--- src/rtl/lsu_bus_if.sv ---
// Load/store bus adapter: word-aligned valid/ready accesses, byte enables, lane steering, load extension; holds stall until done.
// Latency 3 cycles aligned (4 when split); `LSU_MISALIGN_SPLIT_EN legalises unaligned accesses and splits word-crossing ones.
module lsu_bus_if #(
  parameter int ADDR_W = 32
) (
  input  logic              clk,
  input  logic              rst_n,
  input  logic              req,
  input  logic              mem_we,
  input  logic [2:0]        mem_ctrl,
  input  logic [ADDR_W-1:0] addr,
  input  logic [31:0]       wdata,
  output logic              stall,
  output logic              done,
  output logic [31:0]       rdata,
  output logic              misalign,
  output logic              bus_valid,
  output logic              bus_we,
  output logic [ADDR_W-1:0] bus_addr,
  output logic [3:0]        bus_be,
  output logic [31:0]       bus_wdata,
  input  logic              bus_ready,
  input  logic [31:0]       bus_rdata
);

  typedef enum logic [1:0] {S_IDLE, S_ACC0, S_ACC1, S_DONE} state_t;

  state_t              r_state;
  state_t              w_next;
  logic [ADDR_W-1:0]   r_bus_addr;
  logic                r_bus_we;
  logic [3:0]          r_bus_be;
  logic [31:0]         r_bus_wdata;
  logic [31:0]         r_rdata;
  logic                r_misalign;
  logic [1:0]          r_off;
  logic [2:0]          r_ctrl;

  logic [1:0]          w_off;
  logic [3:0]          w_base;
  logic [3:0]          w_be_lo;
  logic [31:0]         w_wdata_lo;
  logic                w_legal;
  logic                w_fin;
  logic [31:0]         w_merged;
  logic [31:0]         w_ext;

`ifdef LSU_MISALIGN_SPLIT_EN
  logic                r_split;
  logic [3:0]          r_be_hi;
  logic [31:0]         r_wdata_hi;
  logic [31:0]         r_low;
  logic [7:0]          w_mask8;
  logic [3:0]          w_be_hi;
  logic [31:0]         w_wdata_hi;
  logic [63:0]         w_wide;
  logic [63:0]         w_cat;
`endif

  assign w_off = addr[1:0];

  always_comb begin
    w_base = 4'b1111;
    case (mem_ctrl[1:0])
      2'b00:   w_base = 4'b0001;
      2'b01:   w_base = 4'b0011;
      default: w_base = 4'b1111;
    endcase
  end

`ifdef LSU_MISALIGN_SPLIT_EN
  // Bytes shifted past lane 3 become the second (next-word) access.
  assign w_mask8    = {4'b0000, w_base} << w_off;
  assign w_be_lo    = w_mask8[3:0];
  assign w_be_hi    = w_mask8[7:4];
  assign w_wide     = {32'h0, wdata} << {w_off, 3'b000};
  assign w_wdata_lo = w_wide[31:0];
  assign w_wdata_hi = w_wide[63:32];
  assign w_legal    = 1'b1;
  assign w_fin      = bus_ready & (((r_state == S_ACC0) & ~r_split) | (r_state == S_ACC1));
  assign w_cat      = (r_state == S_ACC1) ? {bus_rdata, r_low} : {32'h0, bus_rdata};
  assign w_merged   = 32'(w_cat >> {r_off, 3'b000});
`else
  assign w_be_lo    = w_base << w_off;
  assign w_wdata_lo = wdata << {w_off, 3'b000};
  assign w_fin      = bus_ready & (r_state == S_ACC0);
  assign w_merged   = bus_rdata >> {r_off, 3'b000};

  always_comb begin
    w_legal = 1'b1;
    case (mem_ctrl[1:0])
      2'b00:   w_legal = 1'b1;
      2'b01:   w_legal = ~addr[0];
      default: w_legal = (w_off == 2'b00);
    endcase
  end
`endif

  always_comb begin
    w_ext = w_merged;
    case (r_ctrl[1:0])
      2'b00:   w_ext = r_ctrl[2] ? {24'h0, w_merged[7:0]}
                                 : {{24{w_merged[7]}}, w_merged[7:0]};
      2'b01:   w_ext = r_ctrl[2] ? {16'h0, w_merged[15:0]}
                                 : {{16{w_merged[15]}}, w_merged[15:0]};
      default: w_ext = w_merged;
    endcase
  end

  always_comb begin
    w_next = r_state;
    case (r_state)
      S_IDLE: if (req) w_next = w_legal ? S_ACC0 : S_DONE;
`ifdef LSU_MISALIGN_SPLIT_EN
      S_ACC0: if (bus_ready) w_next = r_split ? S_ACC1 : S_DONE;
      S_ACC1: if (bus_ready) w_next = S_DONE;
`else
      S_ACC0: if (bus_ready) w_next = S_DONE;
      S_ACC1: w_next = S_IDLE;
`endif
      S_DONE: w_next = S_IDLE;
      default: w_next = S_IDLE;
    endcase
  end

  always_ff @(posedge clk) begin
    if (!rst_n) begin
      r_state     <= S_IDLE;
      r_bus_addr  <= '0;
      r_bus_we    <= 1'b0;
      r_bus_be    <= 4'b0000;
      r_bus_wdata <= 32'h0;
      r_rdata     <= 32'h0;
      r_misalign  <= 1'b0;
      r_off       <= 2'b00;
      r_ctrl      <= 3'b000;
`ifdef LSU_MISALIGN_SPLIT_EN
      r_split     <= 1'b0;
      r_be_hi     <= 4'b0000;
      r_wdata_hi  <= 32'h0;
      r_low       <= 32'h0;
`endif
    end else begin
      r_state <= w_next;
      if (r_state == S_IDLE && req) begin
        if (w_legal) begin
          r_bus_addr  <= {addr[ADDR_W-1:2], 2'b00};
          r_bus_we    <= mem_we;
          r_bus_be    <= w_be_lo;
          r_bus_wdata <= w_wdata_lo;
          r_off       <= w_off;
          r_ctrl      <= mem_ctrl;
`ifdef LSU_MISALIGN_SPLIT_EN
          r_split     <= |w_be_hi;
          r_be_hi     <= w_be_hi;
          r_wdata_hi  <= w_wdata_hi;
`endif
        end else begin
          r_misalign <= 1'b1;
        end
      end
`ifdef LSU_MISALIGN_SPLIT_EN
      if (r_state == S_ACC0 && bus_ready && r_split) begin
        r_low       <= bus_rdata;
        r_bus_addr  <= r_bus_addr + ADDR_W'(4);
        r_bus_be    <= r_be_hi;
        r_bus_wdata <= r_wdata_hi;
      end
`endif
      // rdata only moves on a completed load; stores and faults leave it.
      if (w_fin) begin
        r_misalign <= 1'b0;
        if (!r_bus_we) r_rdata <= w_ext;
      end
    end
  end

  assign stall     = req & (r_state != S_DONE);
  assign done      = (r_state == S_DONE);
  assign bus_valid = (r_state == S_ACC0) | (r_state == S_ACC1);
  assign bus_we    = r_bus_we;
  assign bus_addr  = r_bus_addr;
  assign bus_be    = r_bus_be;
  assign bus_wdata = r_bus_wdata;
  assign rdata     = r_rdata;
  assign misalign  = r_misalign;

endmodule
--- config.mk ---
export PLATFORM = ihp-sg13g2
export DESIGN_NAME = lsu_bus_if
export DESIGN_NICKNAME = d
export VERILOG_FILES = /design/src/rtl/lsu_bus_if.sv
export SDC_FILE = /design/constraint.sdc
export NUM_CORES = 1
export LEC_CHECK = 0
export BUFFER_PORTS_ARGS = -buffer_cell sg13g2_buf_2
export CELL_PAD_IN_SITES_DETAIL_PLACEMENT = 1
export CELL_PAD_IN_SITES_GLOBAL_PLACEMENT = 1
export CORE_ASPECT_RATIO = 1.5
export CORE_UTILIZATION = 41
export CTS_CLUSTER_DIAMETER = 150
export DETAILED_ROUTE_END_ITERATION = 16
export GPL_TIMING_DRIVEN = 0
export MAX_ROUTING_LAYER = Metal4
export PLACE_DENSITY = 0.94
export SLEW_MARGIN = 20
export SYNTH_ARGS = -nofsm -noshare
export SYNTH_HDL_FRONTEND = slang
export SYNTH_SLANG_ARGS = --single-unit
--- constraint.sdc ---
create_clock -name clk -period 1.3 [get_ports clk]
set_input_delay 0.26 -clock clk [delete_from_list [all_inputs] [get_ports clk]]
set_output_delay 0.26 -clock clk [all_outputs]
set_load 0.05 [all_outputs]
**Word level (Yosys, flattened, before mapping)**

Cells that the tools add are included.

- Flip-flop bits (word level): 107
- Input bits: 104
- Output and inout bits: 105
- Logic and storage cells: 47

- Eq/ne operators: 8
- Shifts and indexed selects: 3
- Mux-type cells: 9
- Bitwise operators: 7
- Reductions and logical operators: 11

Operators with widths:

| operator | number |
|---|---|
| 32-bit two-way mux | 2 |
| 32-bit one-hot mux with 2 select lines | 1 |
| 32-bit by 5-bit << shifter with 32-bit output | 1 |
| 32-bit by 5-bit right shift with 32-bit output | 1 |
| 2-bit zero test | 4 |
| 4-bit one-hot mux with 2 select lines | 1 |
| 2-bit AND reduction | 4 |
| 2-bit by 1-bit == test with 1-bit output (second input constant) | 3 |
| 2-bit two-way mux | 3 |
| 2-bit inequality test (second input constant) | 3 |
| 2-bit one-hot mux with 3 select lines | 1 |
| 2-bit == test (second input constant) | 2 |
| 1-bit inverter | 4 |
| 2-bit OR reduction | 2 |
| 4-bit by 2-bit << shifter with 4-bit output | 1 |
| 1-bit AND | 2 |
| 1-bit one-hot mux with 2 select lines | 1 |
| 1-bit logical AND | 1 |
| 1-bit bitwise OR | 1 |

**Logic depth before layout (Yosys ltp)**

Gate-level depths: netlist of run 1.

- Word-level depth: 5
- Mapped depth: 8
- Mapped depth without buffers: 4

**Worst setup path before layout of run 1**

Ideal clock, no wire load.

- Path kind: reg-to-output
- Start point: register r_state[1]
- End point: output stall
- Data arrival time: 994 ps
- Data required time: 1040 ps
- Path slack: 46 ps
- Cell stages (with the launch flop): 5
- Path buffers: 1
- Cells stage by stage: dfrbpq_1 buf_4 inv_1 nor2_1 nor2_1

- Cells in the longest elaborated chain, start to end: 2

Ends and longest elaborated chain:

| what | line | RTL |
|---|---|---|
| start, declared | 28 | `state_t r_state;` |
| start signal, assigned | 144 | `r_state <= w_next;` |
| 2-bit inequality test | 178 | `assign stall = req & (r_state != S_DONE);` |
| 1-bit AND | 178 |  |
| end, declared | 13 | `output logic stall,` |

Every way passes these cells.

**Worst setup path after layout of run 1**

- Start point: register r_off[0]
- End point: register r_rdata[14], in the netlist rdata[14]

- Cells in the longest elaborated chain, start to end: 3
- Elaborated cells on any way between the ends: 4
- Those cells by class: shift: 1; mux: 3

Ends and longest elaborated chain:

| what | line | RTL |
|---|---|---|
| start, declared | 36 | `logic [1:0] r_off;` |
| start signal, assigned | 151 | `r_off <= w_off;` |
| 32-bit by 5-bit right shift with 32-bit output (*) | 87 | `assign w_merged = bus_rdata >> {r_off, 3'b000};` |
| 32-bit two-way mux, on equally long branches | 104, 102 |  |
| 32-bit one-hot mux with 2 select lines (*) | 101 | `case (r_ctrl[1:0])` |
| end signal, assigned | 173 | `if (!r_bus_we) r_rdata <= w_ext;` |
| end, declared | 34 | `logic [31:0] r_rdata;` |

Mark *: on every way between the ends. The rest lies on a longest branch, timed or not.
A chain may end at the register's enable or synchronous reset.

==> impl_metrics.ini, run 1 <==
[sta]
drv_fanout = 1
relSlewSlack_pct = 86.5
worst_pin_slew_ns = 0.338
finalHoldViolations = 0
max_freq_mhz = 781
report.final.slew_viol_count = 0
clock_skew_ns = 0.00371
layout_min_cycle_time_ns = 1.28
setup_viol = 0
min_period_over_period_pct = 98.5
whs_ns = 0.146

[placement]
placed_area_um2 = 13700
io_buffers = 204
gp_congestion = 0.747
dp.cells = 1002
dpl.hpwl_um = 27400

[pwr]
p_sw_share_pct = 21.5
clkPwrFrac_pct = 31.8
p_sw_w = 0.00193
p_seq_share_pct = 53.0
internal_power_w = 0.00705
power_density_nw_per_um2 = 606
p_leak_nw = 640
power_frac_comb_pct = 15.3
ir_drop_uv = 19100

[synth]
synthFlopType = dfrbpq_1
yosysUniqueCellTypes = 32
syn_avg_cell_area_um2 = 16.9
netlist_top_cells_area = dfrbpq_1, a21oi_1, o21ai_1, nand3_1, mux2_1
synth_top_area_share_pct = 49.1
synth.ff_latch_count = 107
syn_inst = 631
yosysMostFrequentCell = a21oi_1
synth_area_um2 = 10700
synth-seq-area-share_pct = 49.1
yosys-top-cells-count = a21oi_1, dfrbpq_1, o21ai_1, nand3_1, nand2_1
yosys_warnings = 1
yosysTopAreaCell = dfrbpq_1

[critical_path]
critPathBufInv = 5
crit_path_max_incr_delay_ns = 0.20
end_kind = flip-flop
crit_type = flip-flop to flip-flop
crit_fanout = 8
crit_chain = buf_8 -> buf_16 -> buf_8 -> buf_4 -> buf_2 -> mux2_1 -> a221oi_1 -> o21ai_1
timing.critical_path.mode_cell = buf_8
critPathLaunchType = flip-flop
cp_slowest_cell = a221oi_1
arrival_ns = 1.45
required_ns = 1.47
critPathTopFamily = buffers and inverters

[cells_and_area]
final_core_util_pct = 58.5
antenna_cells = 0
fin_cells = 1031
final_nets = 1132
syn_to_final_growth_pct = 38.8
drive_above_1_share_pct = 30.5
fin_area_um2 = 14800

[clock_network]
clkTransAtPathRegs_ns = 0.03
root_buffer = buf_8
clk_path_buf_depth = 2
cts_tree = built
numCtsBuffers = 17
cts.sinks = 107
htree_levels = 4
clock_latency_ns = 0.30

[route]
route.vias.total = 6305
vias_per_cell = 6.12
drt_wl_total_um = 34400
dr.pass1.iters = 4
drc = 0
wl_per_cell_um = 33.3
drt-initial-drc-count = 503
route.antenna.remaining_nets = 0

[floorplan]
rows = 51
fp.coreArea_um2 = 25400
io-pin-count = 209
initial_core_util_pct = 42.1
fp.dieW_um = 167
taps = 0
die_area_um2 = 38800
die_h_um = 233

[global_routing]
grt_first_pass_wirelength_um = 50000
grt_max_degree = 17
grt_pass1_vias = 6392
grt_use_total_pct = 16.2
grt_overflow = 0
antenna_found_initial = 0

[min_path]
min_path_type = primary input to flip-flop

[outcome]
violations = max-fanout violations
status = complete, but fails checks

[job]
cap_violations = 0
worst min-delay path, cell delays in order:
cell and delay (ns):
buf_2 0.06, o21ai_1 0.04, a21oi_1 0.05
final timing paths:
kind	cells past startpoint	slack (ns)	to	startpoint
max	8	0.02	rdata[14]	r_off[0]
min	3	0.15	bus_addr[24]	addr[24]
max reg2reg	8	0.02	rdata[14]	r_off[0]
min reg2reg	2	0.29	rdata[13]	rdata[13]
cells in the final DEF (no fill, tap or decap):
cell and n:
buf_2 253, inv_1 8, or2_1 1, nand2_2 1
and3_1 1, mux2_1 30, mux4_1 9, nor2b_1 4
nand2_1 44, a21oi_1 121, dfrbpq_1 106, or3_1 1
dfrbpq_2 1, xor2_1 1, buf_1 61, nor3_2 1
nor2_2 1, nand2b_1 21, inv_2 3, tiehi 107
o21ai_1 78, nor3_1 22, a22oi_1 2, tielo 2
buf_4 14, buf_8 12, nand3_1 71, a21oi_2 4
mux2_2 1, or4_1 1, nor2_1 11, a221oi_1 15
nor4_2 1, nor2b_2 3, buf_16 19
metrics by stage:
stage | setup slack (ns) | total power, W | setup TNS [ns]
after floorplan | 0.0456 | 0.00558 | 0
after global placement | 0.0604 | 0.00600 | 0
after detailed placement | -0.500 | 0.00608 | -31.02
after CTS | 0.00536 | 0.00896 | 0
after global routing | -0.0248 | 0.00924 | -0.0517
final | 0.0196 | 0.00898 | 0
logic make-up after synthesis:
| group | count (synthesis) | synth area share [%] |
|---|---|---|
| AOI/OAI and AO/OA | 220 | 19.5 |
| and+or+nand+nor | 184 | 15.0 |
| DFF | 107 | 49.1 |
| buffers and inverters | 77 | 7.69 |
| muxes | 40 | 8.47 |
| other | 2 | 0.136 |
| xor gates and xnor gates | 1 | 0.136 |
flip-flops by register name, summed over array words and instances, names as in the netlist:
signal / cells
r_state: 2
rdata: 32
bus_be: 4
bus_addr: 30
bus_we: 1
misalign: 1
r_off: 2
r_ctrl: 3
bus_wdata: 32
layer usage:
metal   wire (um)  up-vias  GRT usage, %
Metal4       1540        0         0.117
Metal5          0        -             -
Metal2      18600     3032          31.9
Metal1          -     3047             -
Metal3      14200      226          16.5
power by group through the flow:
stage | Clock, W | Sequential [W] | Combinational [W]
2_1_floorplan | 0 | 0.00505 | 0.000527
3_3_place_gp | 0 | 0.00479 | 0.00121
3_5_place_dp | 0 | 0.00479 | 0.00129
4_1_cts | 0.00289 | 0.00475 | 0.00132
5_1_grt | 0.00301 | 0.00476 | 0.00146
6_report | 0.00285 | 0.00476 | 0.00137
layout make-up:
type	instances	area, um^2
Buffer	71	815
Clock buffer	17	749
Clock inverter	5	27.2
Fill cell	1773	10500
Inverter	6	38.1
Multi-Input combinational cell	445	4640
Sequential cell	107	5240
Tie cell	109	791
Timing Repair Buffer	271	2520
timing repair:
| action | CTS | global route |
|---|---|---|
| gates resized for setup | 24 | 30 |
| setup endpoints to repair | 90 | 58 |
| gates cloned | 0 | 0 |
| pin swaps | 6 | 5 |
| setup buffers | 5 | 2 |
| hold buffers | 0 | 0 |
No activity file was read; power rests on OpenSTA's default activity.
==> run 2, diff against run 1 <==
- BUFFER_PORTS_ARGS: -buffer_cell sg13g2_buf_2 -> default
- CORE_UTILIZATION: 41 -> 49
- DONT_BUFFER_PORTS: default -> 1
- PLACE_DENSITY: 0.94 -> 0.93
==> run 2 against run 1 <==
Net effect:
- cell count fell by 20%
- critical path type unchanged
- core utilization grew 1.8 points
- combinational power down 44%
- highest routed layer unchanged
- clock skew increased by 0.0057 ns
- largest power group unchanged
- sequential cell count is the same
- hold slack worse by 0.069 ns
- routed wire length decreased by 9.2%
- the run still ends with max-fanout violations unresolved
- non-clock buffer count decreased by 208
- worst setup slack worse by 0.0038 ns
==> impl_metrics.ini, run 2 (same netlist as run 1, synthesis figures left out) <==
[outcome]
status = complete, but fails checks
violations = max-fanout violations

[clock_network]
clk_path_buf_depth = 2
cts.sinks = 107
numCtsBuffers = 17
clock_latency_ns = 0.30
cts_tree = built
clkTransAtPathRegs_ns = 0.03
htree_levels = 4
root_buffer = buf_8

[critical_path]
timing.critical_path.mode_cell = buf_8
critPathLaunchType = flip-flop
cp_slowest_cell = or4_1
end_kind = flip-flop
critPathTopFamily = buffers and inverters
cp-startpoint = r_off[0]
arrival_ns = 1.45
crit_fanout = 8
crit_path_max_incr_delay_ns = 0.19
critPathBufInv = 6
required_ns = 1.47
r2r-start = r_off[0]
crit_type = flip-flop to flip-flop
crit_chain = buf_8 -> buf_16 -> buf_8 -> mux2_1 -> nor3_2 -> or4_1 -> buf_8 -> buf_8 -> buf_4 -> a21oi_1

[pwr]
power_density_nw_per_um2 = 673
ir_drop_uv = 10600
p_leak_nw = 517

[route]
dr_wl_metal3_um = 12300
dr_wl_metal4_um = 2620
metal2Wirelength_um = 16300
drc = 0
dr.pass1.iters = 5
drt_wl_total_um = 31200
vias_per_cell = 6.90
route.vias.total = 5675
drt-initial-drc-count = 366
route.antenna.remaining_nets = 0
wl_per_cell_um = 37.9

[placement]
gp_congestion = 0.733
dp.cells = 797
place_ws_ns = -0.482
io_buffers = 0
dpl.hpwl_um = 25600

[floorplan]
fp.coreArea_um2 = 21300
die_area_um2 = 33600
die_h_um = 216
fp.dieW_um = 156
rows = 47
initial_core_util_pct = 50.1
io-pin-count = 209
taps = 0

[cells_and_area]
final_cell_mix = a21oi_1, tiehi, dfrbpq_1, o21ai_1, nand3_1
antenna_cells = 0
multiInputGateArea_um2 = 4640
fin_cells = 823
final-seq-area_um2 = 5250
syn_to_final_growth_pct = 20.3
final_nets = 924
layout_commonest_cell = a21oi_1
fillers = 1411
drive_above_1_share_pct = 12.6

[min_path]
min_from = wdata[2]
min_path_type = primary input to flip-flop

[sta]
report.final.slew_viol_count = 0
relSlewSlack_pct = 81.3
clock_skew_ns = 0.00944
worst_pin_slew_ns = 0.469
fin_ws_ns = 0.0158
setup_viol = 0
max_freq_mhz = 779
grt_setup_unrepaired = yes
finalHoldViolations = 0
min_period_over_period_pct = 98.8
drv_fanout = 1
layout_min_cycle_time_ns = 1.28
setup-tns-final_ns = 0

[global_routing]
grt_first_pass_wirelength_um = 45700
grt_max_degree = 17
grt_pass1_vias = 5665
grt_use_total_pct = 17.3
grt_overflow = 0
antenna_found_initial = 0

[job]
cap_violations = 0
==> run 2: path summary, 6_finish.rpt <==
path | slack, ns | endpoint | cells past startpoint
max | 0.02 | rdata[27] | 10
min | 0.08 | bus_wdata[2] | 2
max reg2reg | 0.02 | rdata[27] | 10
min reg2reg | 0.36 | r_ctrl[2] | 2
==> run 2: timing repair <==
item                                    in CTS  in global routing
hold endpoints to repair                     0                  0
endpoints found under the setup margin      80                 75
hold buffers                                 0                  0
setup buffers                                1                  2
gates resized for setup                     23                 19
pin swaps                                    4                  6
==> run 2: power breakdown <==
group	switching (W)	internal [W]
clock	0.000951	0.00185
sequential	0.000373	0.00469
combinational	0.000456	0.000316
==> run 2: per-layer routing <==
metal	part of all wire [%]	global-route usage [%]	up-vias
Metal5	0	-	-
Metal4	8.4	1.39	0
Metal3	39	16.9	297
Metal2	52	33.7	2741
Metal1	-	-	2637
==> run 2: layout make-up <==
| type | instances | area share [%] |
|---|---|---|
| clock inverters | 5 | 0.212 |
| clock buffers | 17 | 5.83 |
| flip-flops and latches | 107 | 40.8 |
| inverters | 6 | 0.381 |
| repair buffers | 63 | 4.19 |
| plain buffers | 71 | 6.27 |
| tie cells | 109 | 6.16 |
| multi-input cells | 445 | 36.1 |
==> run 2: per-stage QoR <==
step	total power [W]	utilization, %	instance area [um^2]	hold slack [ns]
floorplan	0.00558	-	11500	0.298
global placement	0.00574	53.8	11500	0.333
detailed placement	0.00583	55.8	11900	0.349
CTS	0.00866	59.8	12800	0.0549
global route	0.00888	60.3	12900	0.0526
finish	0.00864	60.3	12900	0.0775
==> run 3, diff against run 2 <==
- PLACE_DENSITY: 0.93 -> default
- PLACE_DENSITY_LB_ADDON: default -> 0.1
==> run 3 against run 2 <==
Net effect:
- largest power group unchanged
- global-route usage down 0.54 points
- the flow still finishes with violations (max-fanout violations)
- sequential share of layout area down 0.45 points
- worst setup slack better by 0.0081 ns
- critical path type unchanged
- highest routed layer unchanged
- hold slack about the same
- combinational power up 2%
- critical endpoint is now rdata[12]
- core utilization up 0.67 points
- critical path depth down 2
- clock power about the same
==> impl_metrics.ini, run 3 (same netlist as run 1, synthesis figures left out) <==
[cells_and_area]
fin_cells = 829
syn_to_final_growth_pct = 21.6
layout_commonest_cell = a21oi_1
final_cell_mix = a21oi_1, tiehi, dfrbpq_1, o21ai_1
fillers = 1385
drive_above_1_share_pct = 12.9
antenna_cells = 0
final_nets = 930

[sta]
clock_skew_ns = 0.00635
report.final.slew_viol_count = 0
relSlewSlack_pct = 81.8
finalHoldViolations = 0
max_freq_mhz = 784
fin_ws_ns = 0.0239
layout_min_cycle_time_ns = 1.28
drv_fanout = 1
setup-tns-final_ns = 0
worst_pin_slew_ns = 0.456
setup_viol = 0
min_period_over_period_pct = 98.2
grt_setup_unrepaired = yes

[placement]
dp.cells = 797
gp_congestion = 0.720
dpl.hpwl_um = 25000
place_ws_ns = -0.529
io_buffers = 0

[critical_path]
crit_path_max_incr_delay_ns = 0.27
required_ns = 1.47
arrival_ns = 1.45
crit_type = flip-flop to flip-flop
cp_slowest_cell = a221oi_1
timing.critical_path.mode_cell = buf_8
crit_fanout = 8
critPathLaunchType = flip-flop
end_kind = flip-flop
crit_chain = buf_8 -> buf_16 -> buf_8 -> buf_2 -> buf_8 -> mux2_1 -> a221oi_1 -> o21ai_1
critPathBufInv = 5
critPathTopFamily = buffers and inverters

[clock_network]
ctsHoldBuffers = 0
root_buffer = buf_8
cts.sinks = 107
htree_levels = 4
cts_tree = built
clk_path_buf_depth = 2
numCtsBuffers = 17
clock_latency_ns = 0.30
clkTransAtPathRegs_ns = 0.03

[job]
cap_violations = 0

[global_routing]
grt_first_pass_wirelength_um = 44300
grt_use_total_pct = 16.7
grt_max_degree = 17
grt_pass1_vias = 5531
antenna_found_initial = 0
grt_overflow = 0

[outcome]
violations = max-fanout violations
status = complete, but fails checks

[route]
drc = 0
route.vias.total = 5545
vias_per_cell = 6.69
dr.pass1.iters = 5
route.antenna.remaining_nets = 0
dr_wl_metal3_um = 11600
wl_per_cell_um = 36.4
metal2Wirelength_um = 16900
drt_wl_total_um = 30200
dr_wl_metal4_um = 1610
drt-initial-drc-count = 465

[floorplan]
fp.dieW_um = 156
die_h_um = 216
taps = 0
rows = 47
initial_core_util_pct = 50.1
fp.coreArea_um2 = 21300
io-pin-count = 209
die_area_um2 = 33600

[min_path]
min_path_type = primary input to flip-flop

[pwr]
p_leak_nw = 515
finalPower_w = 0.00866
ir_drop_uv = 11500
power_density_nw_per_um2 = 667
==> run 3: timing repair <==
action,4_1_cts,5_1_grt
setup endpoints to repair,80,77
resized for setup,27,24
setup buffers,1,8
pin swaps,5,6
==> run 3: per-stage QoR <==
stage | util (%) | area, um^2 | hold slack, ns
after detailed placement | 55.8 | 11900 | 0.344
after global routing | 61.0 | 13000 | 0.0516
after floorplan | - | 11500 | 0.298
final | 61.0 | 13000 | 0.0778
after global placement | 53.8 | 11500 | 0.334
after CTS | 60.0 | 12800 | 0.0614
==> run 3: area by class of cell <==
cell class | count | area [um^2] | share of cell area, %
Clock buffer | 17 | 749 | 5.77
Clock inverter | 5 | 27.2 | 0.209
Buffer | 71 | 824 | 6.34
Sequential cell | 107 | 5250 | 40.4
Multi-Input combinational cell | 445 | 4660 | 35.9
Timing Repair Buffer | 69 | 648 | 4.98
Inverter | 6 | 49.0 | 0.377
Tie cell | 109 | 791 | 6.09
==> run 3: path summary, 6_finish.rpt <==
check / from / end / slack (ns) / cells after the start
max: r_off[0] / rdata[12] / 0.02 / 8
min: wdata[7] / bus_wdata[7] / 0.08 / 2
max reg2reg: r_off[0] / rdata[12] / 0.02 / 8
min reg2reg: r_ctrl[2] / r_ctrl[2] / 0.35 / 2
==> run 3: routing by layer <==
layer	part of all wire [%]	global-route usage (%)
Metal5	0	-
Metal2	56	34.1
Metal3	39	15.9
Metal4	5.3	0.532
==> run 3: power by group <==
group / internal [W] / switching, W
logic: 0.000333 / 0.000454
clock network: 0.00185 / 0.000957
registers: 0.00469 / 0.000370
total: 0.00688 / 0.00178
==> run 3: worst reg2reg max path, stage by stage (launching register included) <==
cell	delay (ns)
dfrbpq_1	0.19
buf_8	0.08
buf_16	0.07
buf_8	0.08
buf_2	0.11
buf_8	0.10
mux2_1	0.16
a221oi_1	0.27
o21ai_1	0.10
